**config.mk**
```make
export PLATFORM = ihp-sg13g2
export DESIGN_NAME = axis_arith_shift_sat_flat
export DESIGN_NICKNAME = d
export VERILOG_FILES = /design/src/rtl/axis_arith_shift_sat_if.sv /design/src/rtl/axis_arith_shift_sat.sv /design/src/flat_wrapper.sv
export SDC_FILE = /design/constraint.sdc
export NUM_CORES = 1
export LEC_CHECK = 0
export ABC_AREA = 1
export BUFFER_PORTS_ARGS = -buffer_cell sg13g2_buf_2
export CORE_ASPECT_RATIO = 1.75
export CORE_UTILIZATION = 55
export DETAILED_ROUTE_END_ITERATION = 8
export PLACE_DENSITY = 0.79
export SYNTH_ARGS = -nofsm -noshare
export SYNTH_HDL_FRONTEND = slang
export SYNTH_SLANG_ARGS = --single-unit
export TNS_END_PERCENT = 10
```
**constraint.sdc**
```tcl
create_clock -name aclk -period 4.31 [get_ports aclk]
set_input_delay 0.862 -clock aclk [delete_from_list [all_inputs] [get_ports aclk]]
set_output_delay 0.862 -clock aclk [all_outputs]
set_load 0.02 [all_outputs]
```
**src/rtl/axis_arith_shift_sat_if.sv**
```systemverilog
// Stream bundle for axis_arith_shift_sat: input sample channel (s_*) and
// result channel (m_*). The slave modport is the scaler's view; the master
// modport is the view of whatever drives samples and consumes results.
interface axis_arith_shift_sat_if #(
  parameter int IN_WIDTH  = 32,
  parameter int OUT_WIDTH = 23
);
  logic [IN_WIDTH-1:0]  s_axis_tdata;
  logic                 s_axis_tvalid;
  logic                 s_axis_tready;
  logic [OUT_WIDTH-1:0] m_axis_tdata;
  logic                 m_axis_tvalid;
  logic                 m_axis_tready;

  modport slave (
    input  s_axis_tdata,
    input  s_axis_tvalid,
    output s_axis_tready,
    output m_axis_tdata,
    output m_axis_tvalid,
    input  m_axis_tready
  );

  modport master (
    output s_axis_tdata,
    output s_axis_tvalid,
    input  s_axis_tready,
    input  m_axis_tdata,
    input  m_axis_tvalid,
    output m_axis_tready
  );
endinterface

```
**src/rtl/axis_arith_shift_sat.sv**
```systemverilog
// Two-stage signed arithmetic shifter with round-half-up right shifts.
// Stage 1 shifts at full precision; stage 2 narrows to OUT_WIDTH.
// Build macro ASHIFT_SAT_EN: defined -> stage 2 saturates and ovf_sticky
// records saturation events; undefined -> stage 2 wraps and ovf_sticky is 0.
module axis_arith_shift_sat #(
  parameter int IN_WIDTH      = 32,
  parameter int OUT_WIDTH     = 23,
  parameter int SHIFT_W       = 6,
  parameter int MAX_SHIFT     = 16,
  parameter int DEFAULT_SHIFT = 8
) (
  input  logic                 aclk,
  input  logic                 aresetn,
  axis_arith_shift_sat_if.slave bus,
  input  logic [SHIFT_W-1:0]   shift_in,
  input  logic                 shift_load,
  output logic                 ovf_sticky,
  input  logic                 ovf_clr
);

  // Wide enough that a MAX_SHIFT left shift or the rounding add never overflows.
  localparam int ExtW = IN_WIDTH + MAX_SHIFT + 1;

  localparam logic signed [SHIFT_W-1:0] ShMax = SHIFT_W'(MAX_SHIFT);
  localparam logic signed [SHIFT_W-1:0] ShMin = -ShMax;

  logic                     w_en;
  logic signed [SHIFT_W-1:0] r_shift;
  logic signed [SHIFT_W-1:0] w_shift_clamped;
  logic [SHIFT_W-1:0]        w_mag;
  logic signed [ExtW-1:0]    w_x_ext;
  logic signed [ExtW-1:0]    w_round;
  logic signed [ExtW-1:0]    w_s1_next;
  logic                      r_s1_valid;
  logic signed [ExtW-1:0]    r_s1_data;
  logic [OUT_WIDTH-1:0]      w_s2_next;
  logic                      w_sat_event;
  logic                      r_m_valid;
  logic [OUT_WIDTH-1:0]      r_m_data;

  // Whole pipeline moves as one; it stalls only when the output is held.
  assign w_en               = !r_m_valid || bus.m_axis_tready;
  assign bus.s_axis_tready  = w_en;
  assign bus.m_axis_tvalid  = r_m_valid;
  assign bus.m_axis_tdata   = r_m_data;

  // Clamp the requested shift to +/-MAX_SHIFT before it is stored.
  always_comb begin
    w_shift_clamped = shift_in;
    if ($signed(shift_in) > ShMax) begin
      w_shift_clamped = ShMax;
    end else if ($signed(shift_in) < ShMin) begin
      w_shift_clamped = ShMin;
    end
  end

  // Shift-amount register; a load applies to samples accepted after this edge.
  always_ff @(posedge aclk or negedge aresetn) begin
    if (!aresetn) begin
      r_shift <= SHIFT_W'(DEFAULT_SHIFT);
    end else if (shift_load) begin
      r_shift <= w_shift_clamped;
    end
  end

  // Stage-1 math: left shift, or round-half-up right shift by n = -shift.
  always_comb begin
    w_x_ext   = {{(ExtW-IN_WIDTH){bus.s_axis_tdata[IN_WIDTH-1]}}, bus.s_axis_tdata};
    w_mag     = r_shift[SHIFT_W-1] ? SHIFT_W'(-r_shift) : r_shift;
    w_round   = '0;
    w_s1_next = w_x_ext <<< w_mag;
    if (r_shift[SHIFT_W-1]) begin
      w_round   = {{(ExtW-1){1'b0}}, 1'b1} << (w_mag - SHIFT_W'(1));
      w_s1_next = (w_x_ext + w_round) >>> w_mag;
    end
  end

  // Stage-1 register; data only captured for real samples.
  always_ff @(posedge aclk or negedge aresetn) begin
    if (!aresetn) begin
      r_s1_valid <= 1'b0;
      r_s1_data  <= '0;
    end else if (w_en) begin
      r_s1_valid <= bus.s_axis_tvalid;
      if (bus.s_axis_tvalid) begin
        r_s1_data <= w_s1_next;
      end
    end
  end

`ifdef ASHIFT_SAT_EN
  localparam logic signed [ExtW-1:0] SatMax = ExtW'((64'sd1 <<< (OUT_WIDTH-1)) - 64'sd1);
  localparam logic signed [ExtW-1:0] SatMin = ~SatMax;

  logic r_ovf;

  // Stage-2 narrowing with saturation to the signed OUT_WIDTH range.
  always_comb begin
    w_sat_event = 1'b0;
    w_s2_next   = r_s1_data[OUT_WIDTH-1:0];
    if (r_s1_data > SatMax) begin
      w_sat_event = 1'b1;
      w_s2_next   = SatMax[OUT_WIDTH-1:0];
    end else if (r_s1_data < SatMin) begin
      w_sat_event = 1'b1;
      w_s2_next   = SatMin[OUT_WIDTH-1:0];
    end
  end

  // Sticky overflow; a saturation in the same cycle as ovf_clr wins.
  always_ff @(posedge aclk or negedge aresetn) begin
    if (!aresetn) begin
      r_ovf <= 1'b0;
    end else if (w_en && r_s1_valid && w_sat_event) begin
      r_ovf <= 1'b1;
    end else if (ovf_clr) begin
      r_ovf <= 1'b0;
    end
  end

  assign ovf_sticky = r_ovf;
`else
  logic w_unused;

  // Stage-2 narrowing by two's-complement wrap.
  always_comb begin
    w_sat_event = 1'b0;
    w_s2_next   = r_s1_data[OUT_WIDTH-1:0];
  end

  assign ovf_sticky = 1'b0;
  assign w_unused   = ^{ovf_clr, w_sat_event, r_s1_data[ExtW-1:OUT_WIDTH]};
`endif

  // Stage-2 (output) register; holds while downstream stalls.
  always_ff @(posedge aclk or negedge aresetn) begin
    if (!aresetn) begin
      r_m_valid <= 1'b0;
      r_m_data  <= '0;
    end else if (w_en) begin
      r_m_valid <= r_s1_valid;
      if (r_s1_valid) begin
        r_m_data <= w_s2_next;
      end
    end
  end

endmodule

```
**src/flat_wrapper.sv**
```systemverilog
// flat-port wrapper written by rule: the top's interface ports become plain ports
module axis_arith_shift_sat_flat 
#(
  parameter int IN_WIDTH      = 32,
  parameter int OUT_WIDTH     = 23,
  parameter int SHIFT_W       = 6,
  parameter int MAX_SHIFT     = 16,
  parameter int DEFAULT_SHIFT = 8
)
  (aclk, aresetn, shift_in, shift_load, ovf_sticky, ovf_clr, bus_s_axis_tdata, bus_s_axis_tvalid, bus_s_axis_tready, bus_m_axis_tdata, bus_m_axis_tvalid, bus_m_axis_tready);
  axis_arith_shift_sat_if #(.IN_WIDTH(IN_WIDTH), .OUT_WIDTH(OUT_WIDTH)) bus_i ();
  input  logic aclk;
  input  logic aresetn;
  input  logic [SHIFT_W-1:0] shift_in;
  input  logic shift_load;
  output logic ovf_sticky;
  input  logic ovf_clr;
  input wire logic [$bits(bus_i.s_axis_tdata)-1:0] bus_s_axis_tdata;
  input wire logic [$bits(bus_i.s_axis_tvalid)-1:0] bus_s_axis_tvalid;
  output wire logic [$bits(bus_i.s_axis_tready)-1:0] bus_s_axis_tready;
  output wire logic [$bits(bus_i.m_axis_tdata)-1:0] bus_m_axis_tdata;
  output wire logic [$bits(bus_i.m_axis_tvalid)-1:0] bus_m_axis_tvalid;
  input wire logic [$bits(bus_i.m_axis_tready)-1:0] bus_m_axis_tready;
  assign bus_i.s_axis_tdata = bus_s_axis_tdata;
  assign bus_i.s_axis_tvalid = bus_s_axis_tvalid;
  assign bus_s_axis_tready = bus_i.s_axis_tready;
  assign bus_m_axis_tdata = bus_i.m_axis_tdata;
  assign bus_m_axis_tvalid = bus_i.m_axis_tvalid;
  assign bus_i.m_axis_tready = bus_m_axis_tready;
  axis_arith_shift_sat #(.IN_WIDTH(IN_WIDTH), .OUT_WIDTH(OUT_WIDTH), .SHIFT_W(SHIFT_W), .MAX_SHIFT(MAX_SHIFT), .DEFAULT_SHIFT(DEFAULT_SHIFT)) u_core (.aclk(aclk), .aresetn(aresetn), .bus(bus_i), .shift_in(shift_in), .shift_load(shift_load), .ovf_sticky(ovf_sticky), .ovf_clr(ovf_clr));
endmodule
```
**ihp-sg13g2_excerpts/config.mk**
```make
# From ihp-sg13g2/config.mk (excerpt)
# A value set with ?= is a default, which the design's own settings replace.
export DONT_USE_CELLS += \
sg13g2_lgcp_1 \
sg13g2_sighold \
sg13g2_slgcp_1 \
sg13g2_dfrbp_2
export MIN_ROUTING_LAYER    ?= Metal2
export MAX_ROUTING_LAYER    ?= Metal5
```
**ihp-sg13g2_excerpts/tech.lef**
```lef
# From ihp-sg13g2/lef/sg13g2_tech.lef (excerpt)
LAYER Metal2
  TYPE ROUTING ;
  DIRECTION VERTICAL ;
  PITCH 0.48 ;
  WIDTH 0.20 ;
END Metal2
LAYER Metal3
  TYPE ROUTING ;
  DIRECTION HORIZONTAL ;
  PITCH 0.42 ;
  WIDTH 0.20 ;
END Metal3
LAYER Metal4
  TYPE ROUTING ;
  DIRECTION VERTICAL ;
  PITCH 0.48 ;
  WIDTH 0.20 ;
END Metal4
LAYER Metal5
  TYPE ROUTING ;
  DIRECTION HORIZONTAL ;
  PITCH 0.42 ;
  WIDTH 0.20 ;
END Metal5
# From ihp-sg13g2/lef/sg13g2_stdcell.lef (excerpt)
SITE CoreSite
  CLASS CORE ;
  SIZE 0.48 BY 3.78 ;
END CoreSite
```
**ihp-sg13g2_excerpts/setRC.tcl**
```tcl
# From ihp-sg13g2/setRC.tcl (excerpt)
# Resistance in kohm and capacitance in pF, per um of wire. Final timing uses extracted values instead.
set_layer_rc -layer Metal2 -resistance 2.53519E-03 -capacitance 1.69121E-04
set_layer_rc -layer Metal3 -resistance 1.54329E-03 -capacitance 1.82832E-04
set_layer_rc -layer Metal4 -resistance 6.31424E-04 -capacitance 1.66454E-04
set_layer_rc -layer Metal5 -resistance 6.84051E-04 -capacitance 8.57431E-05
set_wire_rc -signal -resistance 2.07259E-03 -capacitance 1.73072E-04
set_wire_rc -clock -resistance 2.48603E-03 -capacitance 1.44812E-04
```
**ihp-sg13g2_excerpts/cells.lib**
```liberty
/* Excerpt of the cell library that the flow read, with its values unchanged. It holds, for a
   selection of cell families, the type with the most total area after synthesis (run 1). It also
   covers part of the worst setup path after synthesis (run 1). Delay tables are given for some arcs
   of that path, cut to the rows and columns near its slews and loads. The other tables are samples,
   cut to their first index points. Everything else is left out. */
/* ihp-sg13g2/lib/sg13g2_stdcell_typ_1p20V_25C.lib */
library (sg13g2_stdcell_typ_1p20V_25C) {
  delay_model : table_lookup;
  capacitive_load_unit (1,pf);
  leakage_power_unit : "1pW";
  time_unit : "1ns";
  voltage_unit : "1V";
  nom_temperature : 25;
  nom_voltage : 1.2;
  operating_conditions (sg13g2_stdcell_typ_1p20V_25C) {
    process : 1;
    temperature : 25;
    voltage : 1.2;
  }
  power_lut_template (POWER_7x7ds1) {
    variable_1 : input_transition_time;
    variable_2 : total_output_net_capacitance;
  }
  lu_table_template (TIMING_DELAY_7x7ds1) {
    variable_1 : input_net_transition;
    variable_2 : total_output_net_capacitance;
  }
  power_lut_template (passive_POWER_7x1ds1) {
    variable_1 : input_transition_time;
  }
  cell (sg13g2_a21oi_1) {
    area : 9.072;
    cell_leakage_power : 114.477;
    pin (Y) {
      direction : "output";
      function : "!((A1*A2)+B1)";
    }
    pin (A1) {
      direction : "input";
      capacitance : 0.00301392;
    }
    pin (A2) {
      direction : "input";
      capacitance : 0.00304949;
    }
    pin (B1) {
      direction : "input";
      capacitance : 0.00287829;
    }
  }
  cell (sg13g2_a21oi_2) {
    area : 14.5152;
    pin (Y) {
      direction : "output";
      function : "!((A1*A2)+B1)";
      timing () {
        related_pin : "A2";
        timing_sense : negative_unate;
        timing_type : combinational;
        cell_fall (TIMING_DELAY_7x7ds1) {
          index_1 ("0.0966, 0.174");
          index_2 ("0.001, 0.0468");
          values ( \
            "0.0687005, 0.175312", \
            "0.0866366, 0.20758" \
          );
        }
      }
    }
    pin (A1) {
      direction : "input";
      capacitance : 0.00581304;
    }
    pin (A2) {
      direction : "input";
      capacitance : 0.00608028;
    }
    pin (B1) {
      direction : "input";
      capacitance : 0.00564011;
    }
  }
  cell (sg13g2_dfrbpq_1) {
    area : 48.9888;
    cell_leakage_power : 510.516;
    pin (Q) {
      direction : "output";
      function : "IQ";
    }
    pin (CLK) {
      direction : "input";
      capacitance : 0.00276968;
      internal_power () {
        rise_power (passive_POWER_7x1ds1) {
          index_1 ("0.0186, 0.0966");
          values ( \
            "0.0110468, 0.0106605" \
          );
        }
      }
    }
    pin (D) {
      direction : "input";
      capacitance : 0.00141962;
    }
    pin (RESET_B) {
      direction : "input";
      capacitance : 0.00508666;
    }
    ff (IQ,IQN) {
      clear : "RESET_B'";
      clocked_on : "CLK";
      next_state : "D";
    }
  }
  cell (sg13g2_inv_1) {
    area : 5.4432;
    pin (Y) {
      direction : "output";
      function : "!(A)";
      timing () {
        related_pin : "A";
        timing_sense : negative_unate;
        timing_type : combinational;
        cell_fall (TIMING_DELAY_7x7ds1) {
          index_1 ("0.0186, 0.0966");
          index_2 ("0.001, 0.0234");
          values ( \
            "0.0198838, 0.0721482", \
            "0.0396842, 0.11785" \
          );
        }
      }
    }
    pin (A) {
      direction : "input";
      capacitance : 0.00286745;
    }
  }
  cell (sg13g2_nand2_1) {
    area : 7.2576;
    cell_leakage_power : 81.2456;
    pin (Y) {
      direction : "output";
      function : "!(A*B)";
      internal_power () {
        related_pin : "B";
        rise_power (POWER_7x7ds1) {
          index_1 ("0.0186, 0.0966, 0.174");
          index_2 ("0.001, 0.0234, 0.039");
          values ( \
            "0.00191815, 0.00206323, 0.00203896", \
            "0.00176814, 0.00192937, 0.00193448", \
            "0.00188254, 0.00186873, 0.00190522" \
          );
        }
      }
    }
    pin (A) {
      direction : "input";
      capacitance : 0.00288593;
    }
    pin (B) {
      direction : "input";
      capacitance : 0.00297812;
    }
  }
  cell (sg13g2_nand3_1) {
    area : 9.072;
    pin (Y) {
      direction : "output";
      function : "!(A*B*C)";
      timing () {
        related_pin : "C";
        timing_sense : negative_unate;
        timing_type : combinational;
        cell_fall (TIMING_DELAY_7x7ds1) {
          index_1 ("0.0186, 0.0966");
          index_2 ("0.001, 0.0234, 0.039");
          values ( \
            "0.0571511, 0.192513, 0.285443", \
            "0.0828929, 0.223763, 0.317191" \
          );
        }
      }
    }
    pin (A) {
      direction : "input";
      capacitance : 0.00287977;
    }
    pin (B) {
      direction : "input";
      capacitance : 0.00300949;
    }
    pin (C) {
      direction : "input";
      capacitance : 0.00297917;
    }
  }
  cell (sg13g2_nor3_2) {
    area : 16.3296;
    pin (Y) {
      direction : "output";
      function : "!(A+B+C)";
      timing () {
        related_pin : "A";
        timing_sense : negative_unate;
        timing_type : combinational;
        cell_rise (TIMING_DELAY_7x7ds1) {
          index_1 ("0.0186, 0.0966");
          index_2 ("0.001, 0.0468");
          values ( \
            "0.0698204, 0.274513", \
            "0.0948904, 0.301871" \
          );
        }
      }
    }
    pin (A) {
      direction : "input";
      capacitance : 0.00575969;
    }
    pin (B) {
      direction : "input";
      capacitance : 0.0057518;
    }
    pin (C) {
      direction : "input";
      capacitance : 0.00557185;
    }
  }
  cell (sg13g2_o21ai_1) {
    area : 9.072;
    cell_leakage_power : 126.64;
    pin (Y) {
      direction : "output";
      function : "!((A1+A2)*B1)";
      timing () {
        related_pin : "A2";
        timing_sense : negative_unate;
        timing_type : combinational;
        cell_rise (TIMING_DELAY_7x7ds1) {
          index_1 ("0.0186, 0.0966");
          index_2 ("0.001, 0.0234, 0.039");
          values ( \
            "0.0584838, 0.216364, 0.323736", \
            "0.0878974, 0.251992, 0.359716" \
          );
        }
      }
    }
    pin (A1) {
      direction : "input";
      capacitance : 0.00337155;
    }
    pin (A2) {
      direction : "input";
      capacitance : 0.0033406;
    }
    pin (B1) {
      direction : "input";
      capacitance : 0.00320963;
    }
  }
  cell (sg13g2_xnor2_1) {
    area : 14.5152;
    pin (Y) {
      direction : "output";
      function : "!(A^B)";
      timing () {
        related_pin : "B";
        timing_sense : non_unate;
        timing_type : combinational;
        cell_rise (TIMING_DELAY_7x7ds1) {
          index_1 ("0.0186, 0.0966");
          index_2 ("0.001, 0.0234");
          values ( \
            "0.04714, 0.18021", \
            "0.0754391, 0.216223" \
          );
        }
      }
    }
    pin (A) {
      direction : "input";
      capacitance : 0.00562179;
    }
    pin (B) {
      direction : "input";
      capacitance : 0.00508831;
    }
  }
}
```
Cells and area after synthesis (run 1), for the excerpt's cell types
{ "synth_cell_usage": {"columns": ["cell_type", "count", "total_area_um2"], "rows": [
  ["dfrbpq_1", 54, 2645.4],
  ["nand2_1", 218, 1582.2],
  ["a21oi_1", 104, 943.5],
  ["o21ai_1", 102, 925.3],
  ["nand3_1", 80, 725.8],
  ["inv_1", 102, 555.2],
  ["xnor2_1", 21, 304.8],
  ["a21oi_2", 10, 145.2],
  ["nor3_2", 3, 49.0],
  ["other types (25)", 368, 3686.1],
  ["all cells", 1062, 11562.4]
]} }

Slew, load and delay along the worst setup path after synthesis (run 1)
No wires, ideal clock.
{ "synth_launch": {"kind": "input-to-reg", "port_arrival_ns": 0.8620} }
{ "synth_arcs": {"columns": ["cell_type", "arc", "edges", "in_slew_ns", "fanout", "load_cap_pF", "arc_delay_ns", "t_out_ns"], "rows": [
  ["inv_1", "A->Y", "rise->fall", 0.0000, 3, 0.0122, 0.0382, 0.9002],
  ["nor3_2", "A->Y", "fall->rise", 0.0392, 2, 0.0118, 0.1250, 1.0251],
  ["a21oi_2", "A2->Y", "rise->fall", 0.1149, 2, 0.0082, 0.0902, 1.1154],
  ["o21ai_1", "A2->Y", "fall->rise", 0.0534, 2, 0.0108, 0.1419, 1.2572],
  ["nand2_2", "A->Y", "rise->fall", 0.1442, 1, 0.0055, 0.0693, 1.3265],
  ["nand2_2", "A->Y", "fall->rise", 0.0503, 2, 0.0109, 0.0444, 1.3710],
  ["nand2_2", "A->Y", "rise->fall", 0.0422, 2, 0.0110, 0.0575, 1.4284],
  ["nand2b_2", "B->Y", "fall->rise", 0.0565, 2, 0.0080, 0.0412, 1.4696],
  ["nand2_1", "A->Y", "rise->fall", 0.0360, 1, 0.0028, 0.0433, 1.5129],
  ["nand3_1", "A->Y", "fall->rise", 0.0339, 1, 0.0057, 0.0444, 1.5573],
  ["nand2_2", "A->Y", "rise->fall", 0.0456, 2, 0.0082, 0.0520, 1.6093],
  ["o21ai_1", "A2->Y", "fall->rise", 0.0415, 2, 0.0059, 0.1021, 1.7114],
  ["[12 not listed]", null, null, null, null, null, null, null],
  ["nand2_2", "A->Y", "rise->fall", 0.0440, 1, 0.0055, 0.0451, 2.5771],
  ["nand2_2", "A->Y", "fall->rise", 0.0345, 1, 0.0051, 0.0306, 2.6077],
  ["xnor2_1", "B->Y", "rise->rise", 0.0318, 2, 0.0114, 0.1146, 2.7223],
  ["nand2_2", "A->Y", "rise->fall", 0.1261, 2, 0.0057, 0.0665, 2.7888],
  ["nand3_1", "A->Y", "fall->rise", 0.0481, 2, 0.0058, 0.0498, 2.8386],
  ["a21o_2", "A1->X", "rise->rise", 0.0505, 2, 0.0058, 0.1100, 2.9485],
  ["nand2_1", "A->Y", "rise->fall", 0.0314, 1, 0.0028, 0.0419, 2.9904],
  ["nand2_1", "A->Y", "fall->rise", 0.0325, 2, 0.0062, 0.0422, 3.0326],
  ["nand3_1", "C->Y", "rise->fall", 0.0474, 1, 0.0028, 0.0780, 3.1106],
  ["nand2_1", "A->Y", "fall->rise", 0.0556, 1, 0.0029, 0.0391, 3.1497],
  ["nand2_1", "A->Y", "rise->fall", 0.0321, 1, 0.0059, 0.0552, 3.2049],
  ["a21oi_2", "A1->Y", "fall->rise", 0.0654, 1, 0.0014, 0.0587, 3.2636]
]} }
{ "synth_path_end": {"arrival_time_ns": 3.2636, "t_required_ns": 4.1895, "path_slack_ns": 0.9259} }

==> impl_metrics.yaml, run 1 <==
worst_setup_path:
  start_kind: "flop"
  arrival_ps: 3990
  r2r_cells: 48
  required_ps: 4360
  r2r_start: "u_core.r_shift[0]"
  cp-end-kind: "flop"
  worstReg2RegEnd: "u_core.r_s1_data[19]"
  cp_max_fo: 7
  crit_type: "reg2reg"
  r2r_setup_slack_ps: 370
  crit_top_cell: "nand2_2"
  cp_slowest_cell: "dfrbpq_1"
  max_stage_delay_ps: 240
power_and_ir_drop:
  clockPowerShare: 0.118
  p_sw_uw: 811
  p_int_mw: 1.42
  power.leakage_nw: 531
  switching_share: 0.364
  p_seq_frac: 0.425
  power.density_nw_per_um2: 176
  finalPower_mw: 2.23
  pwr-share-comb: 0.457
  ir_drop_mv: 3.02
global_routing:
  gr-usage-all-layers: 0.115
  grt_pass1_vias: 6851
  grt_max_degree: 9
  gr-total-overflow: 0
  antenna_found_initial: 0
  grt_pass1_wl_mm: 43.1
routing:
  drt-total-wl_mm: 28.0
  ant_nets: 0
  drcViolationCount: 0
  drt_iter0_drc: 705
  vias: 7677
  wl_metal4_mm: 4.41
  wl_per_cell_um: 23.7
  vias_per_cell: 6.50
  drtPass1Iterations: 5
  wl_metal2_mm: 13.8
  dr_wl_metal3_mm: 9.73
synthesis:
  syn-cell-area_um2: 11600
  synth_xor_area_frac: 0.0414
  muxShareOfSynthArea: 0.0502
  avgSynthCellArea_um2: 10.9
  syn_nets: 1106
  synth-simple-area-share: 0.378
  synth_comb_area_leader: "simple AND/OR/NAND/NOR gates"
  ys_seq_area_frac: 0.229
  ys_seq_elements: 54
  synth_warnings: 1
  synth_cells: 1062
  synth_compound_area_frac: 0.211
  ys_types: 34
hold_path:
  hold_depth: 2
  min_to: "u_core.bus.m_axis_tdata[22]"
  hold_class: "reg2reg"
  hp-start: "u_core.bus.m_axis_tdata[22]"
clocking:
  cts_buffer_depth: 2
  htreeDepth: 3
  path_clk_slew_ps: 30
  clk-insertion-delay-late_ps: 170
  ctsHoldBuffers: 0
  cts-root-buf: "buf_8"
  tritoncts: "built"
  numCtsBuffers: 9
  numClockSinks: 54
timing:
  setup_violations: 0
  drv_slew: 0
  period_needed_ps: 3940
  fin_crit_sh: 0.914
  max_freq_mhz: 254
  fanout_violations: 0
  slew_headroom: 0.862
  setup_tns_ps: 0
  worstMarginPinSlew_ps: 346
  skew_ps: 2.27
  finalHoldViolCount: 0
floorplan:
  tap_cells: 0
  die-area_um2: 32800
  coreArea_um2: 20600
  placement_rows: 50
  ios: 70
  die_h_um: 227
  start_util: 0.561
  die_w_um: 145
cells_and_area:
  synthToLayoutAreaGrowth_pct: 9.57
  diodes: 0
  finish.utilization: 0.615
  layout-drive-gt1-share: 0.129
  layout.cells.non_filler: 1181
  nFillCells: 1276
  nNetsFinal: 1225
placed_design:
  dpl.cell_count: 1160
  portBuffers: 67
  dpl.hpwl_mm: 24.3
  place_congestion: 0.556
run:
  max-cap-violations: 0
run_status:
  status: "finished clean"
-- final cells by class --
class	count	area, µm²	share of cell area
inverters	104	573	0.0453
multi-input cells	847	7880	0.622
tie cells	1	7.26	0.000573
flip-flops and latches	54	2650	0.209
clock buffers	9	212	0.0168
repair buffers	164	1340	0.106
clock inverters	2	10.9	0.000859
-- state kept, by name, summed over array words and instances (netlist names) --
| signal | count |
|---|---|
| u_core.bus.m_axis_tdata | 23 |
| u_core.r_s1_data | 23 |
| u_core.r_shift | 6 |
| u_core.bus.m_axis_tvalid | 1 |
| u_core.r_s1_valid | 1 |
-- Yosys cell counts --
master      n  area share
inv_4       1     0.00094
buf_2      11      0.0086
nand4_1     1     0.00094
nand2b_2    4      0.0050
xnor2_1    21       0.026
a21o_2      2      0.0025
dfrbpq_1   54        0.23
nand2b_1   30       0.024
and3_1      4      0.0044
nand3_1    80       0.063
nand2_1   218        0.14
or2_1       1     0.00078
and2_1      3      0.0024
nor3_1     16       0.013
buf_1      40       0.025
a22oi_1    20       0.019
inv_1     102       0.048
nand3b_1    2      0.0022
a21o_1      7      0.0077
tielo       1     0.00063
o21ai_1   102       0.080
a21oi_2    10       0.013
nor3_2      3      0.0042
nand2_2    39       0.037
xor2_1     12       0.015
mux2_1     32       0.050
buf_8       1      0.0020
inv_2       1     0.00063
nor2b_1     7      0.0055
a21oi_1   104       0.082
a221oi_1    6      0.0075
buf_4       4      0.0050
nor2_2      9      0.0085
nor2_1    114       0.072
-- stage by stage --
step | hold slack, ps | area (µm²) | worst slack, ps
after global routing | 301 | 12700 | -20.3
after CTS | 290 | 12600 | 319
final | 288 | 12700 | 371
after floorplan | 278 | 11600 | 926
after global placement | 277 | 12300 | 329
after detailed placement | 281 | 12300 | 252
-- worst max-delay path by stage --
stage / from / to / cells past startpoint
floorplan: bus_s_axis_tdata[0] / u_core.r_s1_data[2] / 36
detailed placement: bus_s_axis_tdata[0] / u_core.r_s1_data[16] / 45
global route: u_core.r_shift[5] / u_core.r_s1_data[19] / 47
CTS: u_core.r_shift[0] / u_core.r_s1_data[16] / 49
finish: u_core.r_shift[0] / u_core.r_s1_data[19] / 48
global placement: bus_s_axis_tdata[0] / u_core.r_s1_data[16] / 45
-- layout by cell type (no fill, tap or decap), types with 4 or more instances in the layout --
master	n
nor2_1	113
inv_1	104
and3_1	4
nand2_2	40
nand2b_1	30
nand2b_2	4
o21ai_1	102
a22oi_1	20
nor3_1	15
mux2_1	32
nand3_1	80
xnor2_1	21
a221oi_1	6
buf_4	4
nor2_2	10
nand2_1	217
buf_1	93
buf_8	9
buf_2	67
nor3_2	4
a21oi_2	10
xor2_1	12
a21oi_1	104
dfrbpq_1	54
nor2b_1	7
a21o_1	7
-- logic make-up (layout without fill, tap and decap cells) --
kind of cell / after synthesis / in the layout
XOR/XNOR: 33 / 33
other: 1 / 1
flip-flops: 54 / 54
multiplexers: 32 / 32
buffers and inverters: 160 / 279
AND/OR/NAND/NOR: 531 / 531
AO/OA/AOI/OAI: 251 / 251
-- critical path: cells and delay by family, from the launching register on --
kind / cells / cell delay [ps]
compound gates: 4 / 380
buf+inv: 2 / 190
simple gates: 42 / 3010
flops: 1 / 240
-- routing by layer --
metal   track usage  part of all wire
Metal5            0           0.00071
Metal4       0.0358              0.16
Metal3        0.135              0.35
Metal2        0.318              0.49
-- power by group through the flow --
| stage | Combinational, mW | Sequential (mW) | Clock, mW |
|---|---|---|---|
| after floorplan | 0.627 | 0.995 | 0 |
| after global placement | 0.973 | 0.945 | 0 |
| after detailed placement | 0.988 | 0.950 | 0 |
| after CTS | 0.995 | 0.949 | 0.268 |
| after global routing | 1.12 | 0.961 | 0.283 |
| final | 1.02 | 0.948 | 0.263 |
-- timing repair --
action,in CTS,in global routing
gates resized for setup,0,3
setup endpoints to repair,0,18
setup buffers,0,10
endpoints found under the hold margin,0,0
Power figures use the tool's default switching activity.
==> run 2, diff against run 1 <==
Settings changed: ABC_AREA 1 to unset, PLACE_DENSITY 0.79 to 0.77.
==> run 2 against run 1 <==
  * Critical endpoint is now u_core.r_s1_data[14]
  * Via count up 45%
  * Wire length up 59%
  * Combinational power up 20%
==> impl_metrics.yaml, run 2 <==
routing:
  drcViolationCount: 0
  wl_per_cell_um: 30.7
  ant_nets: 0
  dr_wl_metal3_mm: 16.1
  vias_per_cell: 7.67
  drt_iter0_drc: 1260
  drtPass1Iterations: 5
  drt-total-wl_mm: 44.4
  wl_metal4_mm: 7.80
  wl_metal2_mm: 20.6
  vias: 11100
cells_and_area:
  nFillCells: 1749
  synthToLayoutAreaGrowth_pct: 3.44
  final_cell_mix: "o21ai_1 (160), nor2_1 (149), nand2_1 (133)"
  layout-drive-gt1-share: 0.0656
  multiInputGateArea_um2: 12100
  seq_area_um2: 2650
  nNetsFinal: 1493
  final_common_cell: "o21ai_1"
  fin_area_um2: 16800
  diodes: 0
clocking:
  cts_setup_buffers: 0
  htreeDepth: 3
  numCtsBuffers: 9
  post_cts_resized: 0
  cts_buffer_depth: 2
  ctsHoldBuffers: 0
  numClockSinks: 54
  path_clk_slew_ps: 30
  clk-insertion-delay-late_ps: 170
  tritoncts: "built"
  cts-root-buf: "buf_8"
worst_setup_path:
  crit_family: "compound AO/OA/AOI/OAI gates"
  path_cells: "buf_1 -> and3_1 -> a22oi_1 -> o21ai_1 -> a221oi_1 -> o21ai_1 -> nand3_1 -> nor2_1 -> buf_1 -> o21ai_1 -> and2_1 -> a221oi_1 -> inv_1 -> mux4_1 -> nand2b_1 -> a221oi_1"
  crit_type: "reg2reg"
  arrival_ps: 3680
  cp_slowest_cell: "and3_1"
  cp_max_fo: 8
  path_buf_inv: 3
  start_kind: "flop"
  required_ps: 4340
  max_stage_delay_ps: 300
  cp-end-kind: "flop"
timing:
  setup_violations: 0
  period_needed_ps: 3650
  slew_headroom: 0.813
  finalHoldViolCount: 0
  rsz0062_at_grt: "no"
  skew_ps: 1.61
  drv_slew: 0
  fin_crit_sh: 0.848
  max_freq_mhz: 274
  fanout_violations: 0
  worstMarginPinSlew_ps: 469
  setup_tns_ps: 0
floorplan:
  tap_cells: 0
  die_h_um: 262
  start_util: 0.563
  coreArea_um2: 28800
  ios: 70
  placement_rows: 59
  die_w_um: 165
  die-area_um2: 43200
power_and_ir_drop:
  power.density_nw_per_um2: 146
  power.leakage_nw: 802
  finalPower_mw: 2.44
  ir_drop_mv: 1.69
global_routing:
  gr-total-overflow: 0
  grt_pass1_wl_mm: 67.1
  antenna_found_initial: 0
  grt_max_degree: 9
  grt_pass1_vias: 9871
  gr-usage-all-layers: 0.136
run_status:
  status: "finished clean"
placed_design:
  placed_cell_area_um2: 16500
  dpl.hpwl_mm: 37.8
  portBuffers: 67
  place_congestion: 0.628
synthesis:
  yosysMostFrequentCell: "o21ai_1"
  ys_seq_area_frac: 0.163
  yosys-top-cells-area: "dfrbpq_1 (16%), o21ai_1 (9.0%), mux2_1 (8.8%)"
  yosys.area.top_type_share: 0.163
  ys_seq_elements: 54
  synth_cells: 1376
  avgSynthCellArea_um2: 11.8
  syn-cell-area_um2: 16200
  yosys.area.top_type: "dfrbpq_1"
  ys_types: 38
  synth_commonest_cells: "o21ai_1 (160), nor2_1 (149), nand2_1 (133)"
  synth_warnings: 1
  syn_nets: 1420
  synthFlopType: "dfrbpq_1"
hold_path:
  hold_class: "reg2reg"
run:
  max-cap-violations: 0
[run 2: power by group]
group          internal, mW  switching [mW]  total [mW]
Combinational         0.472           0.745        1.22
Clock                 0.155           0.106       0.262
Sequential            0.904          0.0580       0.962
Total                  1.53           0.909        2.44
[run 2: final timing paths]
| check | to | startpoint | slack [ps] | cells past startpoint |
|---|---|---|---|---|
| setup reg to reg | u_core.r_s1_data[14] | u_core.r_shift[1] | 660 | 16 |
| hold / removal | u_core.bus.m_axis_tdata[17] | u_core.bus.m_axis_tdata[17] | 280 | 2 |
| setup / recovery | u_core.r_s1_data[14] | u_core.r_shift[1] | 660 | 16 |
| min in group asynchronous | u_core.r_s1_data[6] | aresetn | 930 | 1 |
| hold reg to reg | u_core.bus.m_axis_tdata[17] | u_core.bus.m_axis_tdata[17] | 280 | 2 |
| max in group asynchronous | u_core.bus.m_axis_tdata[19] | aresetn | 2880 | 3 |
[run 2: per-stage QoR]
stage | utilization | setup slack (ps) | instances | hold WS (ps)
5_1_grt | 0.582 | 426 | 1449 | 298
4_1_cts | 0.582 | 725 | 1449 | 285
2_1_floorplan | - | 1270 | 1376 | 273
6_report | 0.582 | 656 | 1449 | 283
3_5_place_dp | 0.575 | 542 | 1438 | 277
3_3_place_gp | 0.575 | 552 | 1438 | 270
[run 2: cell families after synthesis]
logic type	after synthesis	synth area share
AND/OR/NAND/NOR	594	0.324
AO/OA/AOI/OAI	391	0.250
buffers and inverters	184	0.0911
multiplexers	91	0.117
XOR/XNOR	61	0.0546
flip-flops	54	0.163
other	1	0.000448
[run 2: layer usage]
layer | part of all wire | track usage
Metal4 | 0.18 | 0.0379
Metal5 | 0.00027 | 0
Metal2 | 0.46 | 0.362
Metal3 | 0.36 | 0.167
[run 2: final cells by class]
cell class,count,area share
timing repair buffer,192,0.0903
clock inverter,2,0.000649
clock buffer,9,0.0127
sequential,54,0.158
multi-input combinational,1137,0.721
tie,1,0.000433
inverter,54,0.0176
[run 2: tightest hold or removal path, cell delays in order (launching register included)]
cell	delay [ps]
dfrbpq_1	180
nand2_1	40
o21ai_1	40
